`src/rtl/sin_sweep_initiator_pkg.sv`:
```
`default_nettype none
// +------------------------------------------------------------------+
// | sin_sweep_initiator_pkg : shared types/constants for sine sweeps |
// | Rev 1.0                                                          |
// +------------------------------------------------------------------+
package sin_sweep_initiator_pkg;

  localparam int FRAC_BITS          = 8;
  localparam int ANGLE_W            = 2 * FRAC_BITS;  // Q8.8 angle / result
  localparam int INDEX_W            = 8;
  localparam int TOL_W              = 8;
  localparam int RES_W              = ANGLE_W + INDEX_W + 1;
  localparam int DEFAULT_FIFO_DEPTH = 4;
  localparam int DEFAULT_TIMEOUT    = 255;

  typedef enum logic [1:0] {
    ST_IDLE  = 2'd0,
    ST_ISSUE = 2'd1,
    ST_WAIT  = 2'd2,
    ST_STORE = 2'd3
  } state_t;

  typedef struct packed {
    logic [ANGLE_W-1:0] data;
    logic [INDEX_W-1:0] index;
    logic               last;
  } res_t;

endpackage
`default_nettype wire

```
`src/rtl/res_fifo.sv`:
```
`default_nettype none
// +------------------------------------------------------------------+
// | res_fifo : synchronous FIFO, power-of-2 depth, occupancy output  |
// | Rev 1.0                                                          |
// +------------------------------------------------------------------+
module res_fifo #(
  parameter int WIDTH = 8,
  parameter int DEPTH = 4
) (
  input  logic                     clk,
  input  logic                     rst,
  input  logic                     wr_en,
  input  logic [WIDTH-1:0]         wr_data,
  input  logic                     rd_en,
  output logic [WIDTH-1:0]         rd_data,
  output logic [$clog2(DEPTH):0]   count,
  output logic                     empty,
  output logic                     full
);

  localparam int AW = $clog2(DEPTH);

  logic [WIDTH-1:0] r_mem [DEPTH];
  logic [AW-1:0]    r_wr_ptr;
  logic [AW-1:0]    r_rd_ptr;
  logic [AW:0]      r_count;
  logic             w_push;
  logic             w_pop;

  assign empty  = (r_count == '0);
  assign full   = (r_count == (AW+1)'(DEPTH));
  assign count  = r_count;
  assign w_push = wr_en && !full;
  assign w_pop  = rd_en && !empty;

  // Head is masked while empty so the output reads zero after reset.
  assign rd_data = empty ? '0 : r_mem[r_rd_ptr];

  always_ff @(posedge clk or posedge rst) begin
    if (rst) begin
      r_wr_ptr <= '0;
      r_rd_ptr <= '0;
      r_count  <= '0;
    end else begin
      if (w_push) r_wr_ptr <= r_wr_ptr + 1'b1;
      if (w_pop)  r_rd_ptr <= r_rd_ptr + 1'b1;
      if (w_push && !w_pop)      r_count <= r_count + 1'b1;
      else if (w_pop && !w_push) r_count <= r_count - 1'b1;
    end
  end

  always_ff @(posedge clk) begin
    if (w_push) r_mem[r_wr_ptr] <= wr_data;
  end

endmodule
`default_nettype wire

```
`src/rtl/sin_sweep_initiator.sv`:
```
`default_nettype none
// +------------------------------------------------------------------+
// | sin_sweep_initiator : issues a sweep of angles to a sine core    |
// | Rev 1.0                                                          |
// +------------------------------------------------------------------+
module sin_sweep_initiator
  import sin_sweep_initiator_pkg::*;
#(
  parameter int FIFO_DEPTH = DEFAULT_FIFO_DEPTH,
  parameter int TIMEOUT    = DEFAULT_TIMEOUT
) (
  input  logic        clk,
  input  logic        rst,
  input  logic        cmd_valid,
  output logic        cmd_ready,
  input  logic [15:0] cmd_x0,
  input  logic [15:0] cmd_step,
  input  logic [7:0]  cmd_count,
  input  logic [7:0]  cmd_tol,
  output logic [15:0] core_x,
  output logic [7:0]  core_y,
  output logic        core_start,
  input  logic        core_ready,
  input  logic [15:0] core_sinx,
  output logic        res_valid,
  input  logic        res_ready,
  output logic [15:0] res_data,
  output logic [7:0]  res_index,
  output logic        res_last,
  output logic        busy,
  output logic        timeout_err
);

  localparam int CNT_W  = $clog2(FIFO_DEPTH) + 1;
  localparam int WAIT_W = $clog2(TIMEOUT + 1);

  state_t               r_state;
  state_t               w_state_nxt;
  logic [ANGLE_W-1:0]   r_angle;
  logic [ANGLE_W-1:0]   r_step;
  logic [ANGLE_W-1:0]   r_sinx;
  logic [INDEX_W-1:0]   r_count;
  logic [INDEX_W-1:0]   r_index;
  logic [TOL_W-1:0]     r_tol;
  logic [WAIT_W-1:0]    r_wait_cnt;
  logic                 r_timeout_err;

  logic                 w_cmd_fire;
  logic                 w_start;
  logic                 w_push;
  logic                 w_timeout;
  res_t                 w_push_word;
  res_t                 w_head;
  logic [RES_W-1:0]     w_head_bits;
  logic [CNT_W-1:0]     w_fifo_count;
  logic                 w_fifo_empty;
  logic                 w_fifo_full;

  always_comb begin
    w_state_nxt = r_state;
    w_cmd_fire  = 1'b0;
    w_start     = 1'b0;
    w_push      = 1'b0;
    w_timeout   = 1'b0;
    case (r_state)
      ST_IDLE: begin
        if (cmd_valid) begin
          w_cmd_fire = 1'b1;
          if (cmd_count != '0) w_state_nxt = ST_ISSUE;
        end
      end
      ST_ISSUE: begin
        // Only one request is ever outstanding, so a free slot now guarantees
        // room for its result at STORE.
        if (!w_fifo_full) begin
          w_start     = 1'b1;
          w_state_nxt = ST_WAIT;
        end
      end
      ST_WAIT: begin
        if (core_ready) begin
          w_state_nxt = ST_STORE;
        end else if (r_wait_cnt == WAIT_W'(TIMEOUT - 1)) begin
          w_timeout   = 1'b1;
          w_state_nxt = ST_IDLE;
        end
      end
      ST_STORE: begin
        w_push      = 1'b1;
        w_state_nxt = (({1'b0, r_index} + 9'd1) < {1'b0, r_count}) ? ST_ISSUE : ST_IDLE;
      end
      default: w_state_nxt = ST_IDLE;
    endcase
  end

  always_ff @(posedge clk or posedge rst) begin
    if (rst) begin
      r_state       <= ST_IDLE;
      r_angle       <= '0;
      r_step        <= '0;
      r_sinx        <= '0;
      r_count       <= '0;
      r_index       <= '0;
      r_tol         <= '0;
      r_wait_cnt    <= '0;
      r_timeout_err <= 1'b0;
    end else begin
      r_state <= w_state_nxt;
      if (w_cmd_fire) begin
        r_angle       <= cmd_x0;
        r_step        <= cmd_step;
        r_count       <= cmd_count;
        r_tol         <= cmd_tol;
        r_index       <= '0;
        r_timeout_err <= 1'b0;
      end
      if (w_start)                r_wait_cnt <= '0;
      else if (r_state == ST_WAIT) r_wait_cnt <= r_wait_cnt + 1'b1;
      if (r_state == ST_WAIT && core_ready) r_sinx <= core_sinx;
      if (w_push) begin
        r_angle <= r_angle + r_step;
        r_index <= r_index + 1'b1;
      end
      if (w_timeout) r_timeout_err <= 1'b1;
    end
  end

  assign w_push_word = '{data: r_sinx, index: r_index, last: (r_index == r_count - 8'd1)};

  res_fifo #(
    .WIDTH (RES_W),
    .DEPTH (FIFO_DEPTH)
  ) u_res_fifo (
    .clk     (clk),
    .rst     (rst),
    .wr_en   (w_push),
    .wr_data (w_push_word),
    .rd_en   (res_ready),
    .rd_data (w_head_bits),
    .count   (w_fifo_count),
    .empty   (w_fifo_empty),
    .full    (w_fifo_full)
  );

  assign w_head      = res_t'(w_head_bits);
  assign cmd_ready   = (r_state == ST_IDLE);
  assign core_start  = w_start;
  assign core_x      = r_angle;
  assign core_y      = r_tol;
  assign res_valid   = !w_fifo_empty;
  assign res_data    = w_head.data;
  assign res_index   = w_head.index;
  assign res_last    = w_head.last;
  assign busy        = (r_state != ST_IDLE) || (w_fifo_count != '0);
  assign timeout_err = r_timeout_err;

endmodule
`default_nettype wire
```
`config.mk`:
```
export PLATFORM = asap7
export DESIGN_NAME = sin_sweep_initiator
export DESIGN_NICKNAME = d
export VERILOG_FILES = /design/src/rtl/sin_sweep_initiator_pkg.sv /design/src/rtl/res_fifo.sv /design/src/rtl/sin_sweep_initiator.sv
export SDC_FILE = /design/constraint.sdc
export NUM_CORES = 1
export LEC_CHECK = 0
export ABC_AREA = 1
export BUFFER_PORTS_ARGS = -buffer_cell BUFx4_ASAP7_75t_R
export CORE_MARGIN = 1
export CORE_UTILIZATION = 55
export CORNER = TC
export DETAILED_ROUTE_END_ITERATION = 10
export PLACE_DENSITY_LB_ADDON = 0.25
export SLEW_MARGIN = 20
export SYNTH_ARGS = -nofsm -noshare
export SYNTH_HDL_FRONTEND = slang
export SYNTH_SLANG_ARGS = --single-unit
```
`constraint.sdc`:
```
# times in ps, capacitances in fF
create_clock -name clk -period 390 [get_ports clk]
set_input_delay 78 -clock clk [delete_from_list [all_inputs] [get_ports clk]]
set_output_delay 78 -clock clk [all_outputs]
set_load 2 [all_outputs]
```
==> results.tsv <==
metric	value	unit
yosysWarnings	1	
rows	60	
violations	setup timing	
whs	10.63	ps
leakage	130.6	nW
antenna_left	0	
cts-root-buf	BUFx4	
syn_area	149.3	um^2
cts_inserted_buffers	17	
htreeDepth	4	
start_kind	flop	
die_w	18.48	um
synth_seq_cells	190	
fp.dieH	18.48	um
skew	7.261	ps
ir_drop	10.74	mV
clockBufferDepth	2	
r2r_cells	9	
drt_wl_total	2803	um
drcViolationCount	0	
utilization	65.20	%
antenna_cells	0	
drt-initial-drc-count	296	
setup_violations	1	
setup_slack	-1.461	ps
rrSetupSlack	42	ps
clk_pin_slew	23	ps
grt_usage	9.939	%
cts_sinks	190	
postSynthCellCount	1092	
dp_hpwl	2058	um
crit_required	312	ps
wire_per_inst	1.977	um
n_fill_cell	1400	
cp_max_fo	50	
run_status	finished with violations	
grt-ovfl-total	0	
min_period_over_period	100.4	%
drive_gt1_share	24.27	%
finalWorstPathRequiredPeriod	391.5	ps
syn_area_per_cell	0.1367	um^2
postPlaceCellArea	164.9	um^2
cpMostUsedCell	AO21x1	
dpl_worst_slack	42.43	ps
grt_max_degree	79	
ys_async_sr_fraction	47.37	%
io_pins	123	
die_area	341.3	um^2
area_growth	16.14	%
worstPathArrival	313	ps
via_per_inst	7.021	
start_util	56.14	%
numPortBuffers	122	
r2r_end	u_res_fifo.r_mem[1][0]	
synth_cell_types	39	
gp_congestion	0.5471	
hold_viol_final	0	
fin_area	173.4	um^2
clk_latency	89	ps
dp.cells	1381	
yosysSeqAreaShare	42.38	%
worstPathCellList	BUFx10 -> AO21x1 -> AO21x1 -> AOI21x1 -> BUFx4	
slowest_delay	70	ps
r2r_start	r_state[1]	
power	3.896	mW
maxCapViolCount	0	
grt_pass1_vias	9179	
critPathKind	reg2out	
tightest_slew	187.7	ps
hold_path_class	in2async	
end_kind	output port	
grt_pass1_wl	4487	um
vias	9956	
pwr_density_cell	22470	nW/um^2
final_nets	1355	
cp_top_family	compound AO/OA/AOI/OAI gates	
drt-pass1-iter-count	4	
cts_tree	built	
finalNonFillerCells	1418	
critPathSlowestCell	DFFASRHQNx1	
clock.fmax	2555	MHz
fin_setup_tns	-1.461	ps
maxSlewViolCount	0	
ys.flop_type	DFFHQNx1	
crit_buf_inv	2	
relSlewSlack	41.35	%
coreArea	265.9	um^2
[power by group]
group          switching (mW)  internal, mW  leakage (nW)
Sequential              0.274          1.00          37.8
Combinational            1.05          1.06          84.2
Clock                   0.269         0.240          8.65
[cell families after synthesis]
| family | synth area share (%) |
|---|---|
| adders and majority gates | 0.2246 |
| DFF | 42.38 |
| AOI/OAI and AO/OA | 28.65 |
| and+or+nand+nor | 15.93 |
| buffers and inverters | 7.305 |
| xor gates and xnor gates | 5.479 |
| other | 0.02930 |
[cells in the mapped netlist, types with 2 or more instances]
library cell  instances  area (um^2)
BUFx4f                2       0.2333
BUFx2                43        3.135
NAND2x1              37        3.237
AND2x2               55        4.811
DFFHQNx1            100        29.16
OR4x1                 2       0.2041
XNOR2x2               8        1.283
INVx2                 2       0.1166
NAND2x2               2       0.2916
NAND3x1               4       0.6415
AND3x1               20        1.750
BUFx6f                5       0.7290
OR3x1                 4       0.3499
AO32x1               16        1.866
DFFASRHQNx1          90        34.12
AND2x4                2       0.2916
XOR2x2               43        6.896
AO221x1               7        1.021
AND4x1                3       0.3062
AOI21x1              89        10.38
INVx3                 4       0.2916
BUFx3                 6       0.5249
INVx1                91        3.980
AO21x1              238        20.82
OAI21x1              62        7.232
AOI22x1               2       0.2916
BUFx12f               6        1.575
AO21x2                2       0.2041
NOR2x1              126        11.02
INVx6                 2       0.2333
NOR3x1                4       0.6415
OA21x2                8       0.8165
[final cells by class]
cell class                 count  area (um^2)  share of cell area [%]
clock buffer                  18        3.805                   2.195
clock inverter                14        3.791                   2.186
inverter                     100        4.782                   2.758
multi-input combinational    739        75.09                   43.30
sequential                   190        63.28                   36.49
tap                          120        3.499                   2.018
tie                           90        3.937                   2.270
timing repair buffer         147        15.22                   8.778
[cell usage in the layout (no fill, tap or decap), types with 5 or more instances in the layout]
| master | Yosys | layout |
|---|---|---|
| AO21x1 | 238 | 238 |
| AO32x1 | 16 | 16 |
| OA21x2 | 8 | 8 |
| OAI21x1 | 62 | 62 |
| DFFHQNx1 | 100 | 100 |
| DFFASRHQNx1 | 90 | 90 |
| BUFx6f | 5 | 5 |
| BUFx10 | 0 | 18 |
| XOR2x2 | 43 | 43 |
| INVx3 | 4 | 6 |
| XNOR2x2 | 8 | 8 |
| AND3x1 | 20 | 19 |
| TIEHIx1 | 1 | 90 |
| AO221x1 | 7 | 7 |
| AND2x2 | 55 | 55 |
| BUFx3 | 6 | 16 |
| AOI21x1 | 89 | 89 |
| NAND2x1 | 37 | 37 |
| BUFx4 | 0 | 123 |
| NOR2x1 | 126 | 126 |
| INVx1 | 91 | 88 |
[state kept, by name, indices dropped and copies added, names as in the netlist]
name / flops
u_res_fifo.r_wr_ptr: 2
core_x: 16
u_res_fifo.count: 3
u_res_fifo.r_rd_ptr: 2
r_wait_cnt: 8
timeout_err: 1
r_sinx: 16
u_res_fifo.r_mem: 100
r_index: 8
r_step: 16
r_state: 2
r_count: 8
core_y: 8
[repair_timing]
| item | CTS | global route |
|---|---|---|
| gates resized for setup | 6 | 15 |
| hold buffers | 0 | 0 |
| setup endpoints to repair | 25 | 27 |
| setup buffers | 0 | 5 |
| pin swaps | 0 | 3 |
[worst max-delay path by stage]
stage                                start                     end  slack (ps)  cells past startpoint
floorplan                              rst               core_x[0]          75                      1
global placement                r_state[1]  u_res_fifo.r_mem[1][0]          48                      9
detailed placement              r_state[1]  u_res_fifo.r_mem[1][0]          42                      9
CTS                    u_res_fifo.count[0]            res_index[7]         0.1                      4
global route        u_res_fifo.r_rd_ptr[1]            res_index[7]         -12                      5
finish              u_res_fifo.r_rd_ptr[1]            res_index[7]          -1                      5
[metal layers]
metal | track usage, % | wire length (um)
M2 | 23.10 | 1069
M3 | 20.43 | 1414
M4 | 2.555 | 244
M5 | 2.521 | 75
M6 | 0 | 0
M7 | 0 | 0
Note: power is estimated with default switching activity, not from simulation.
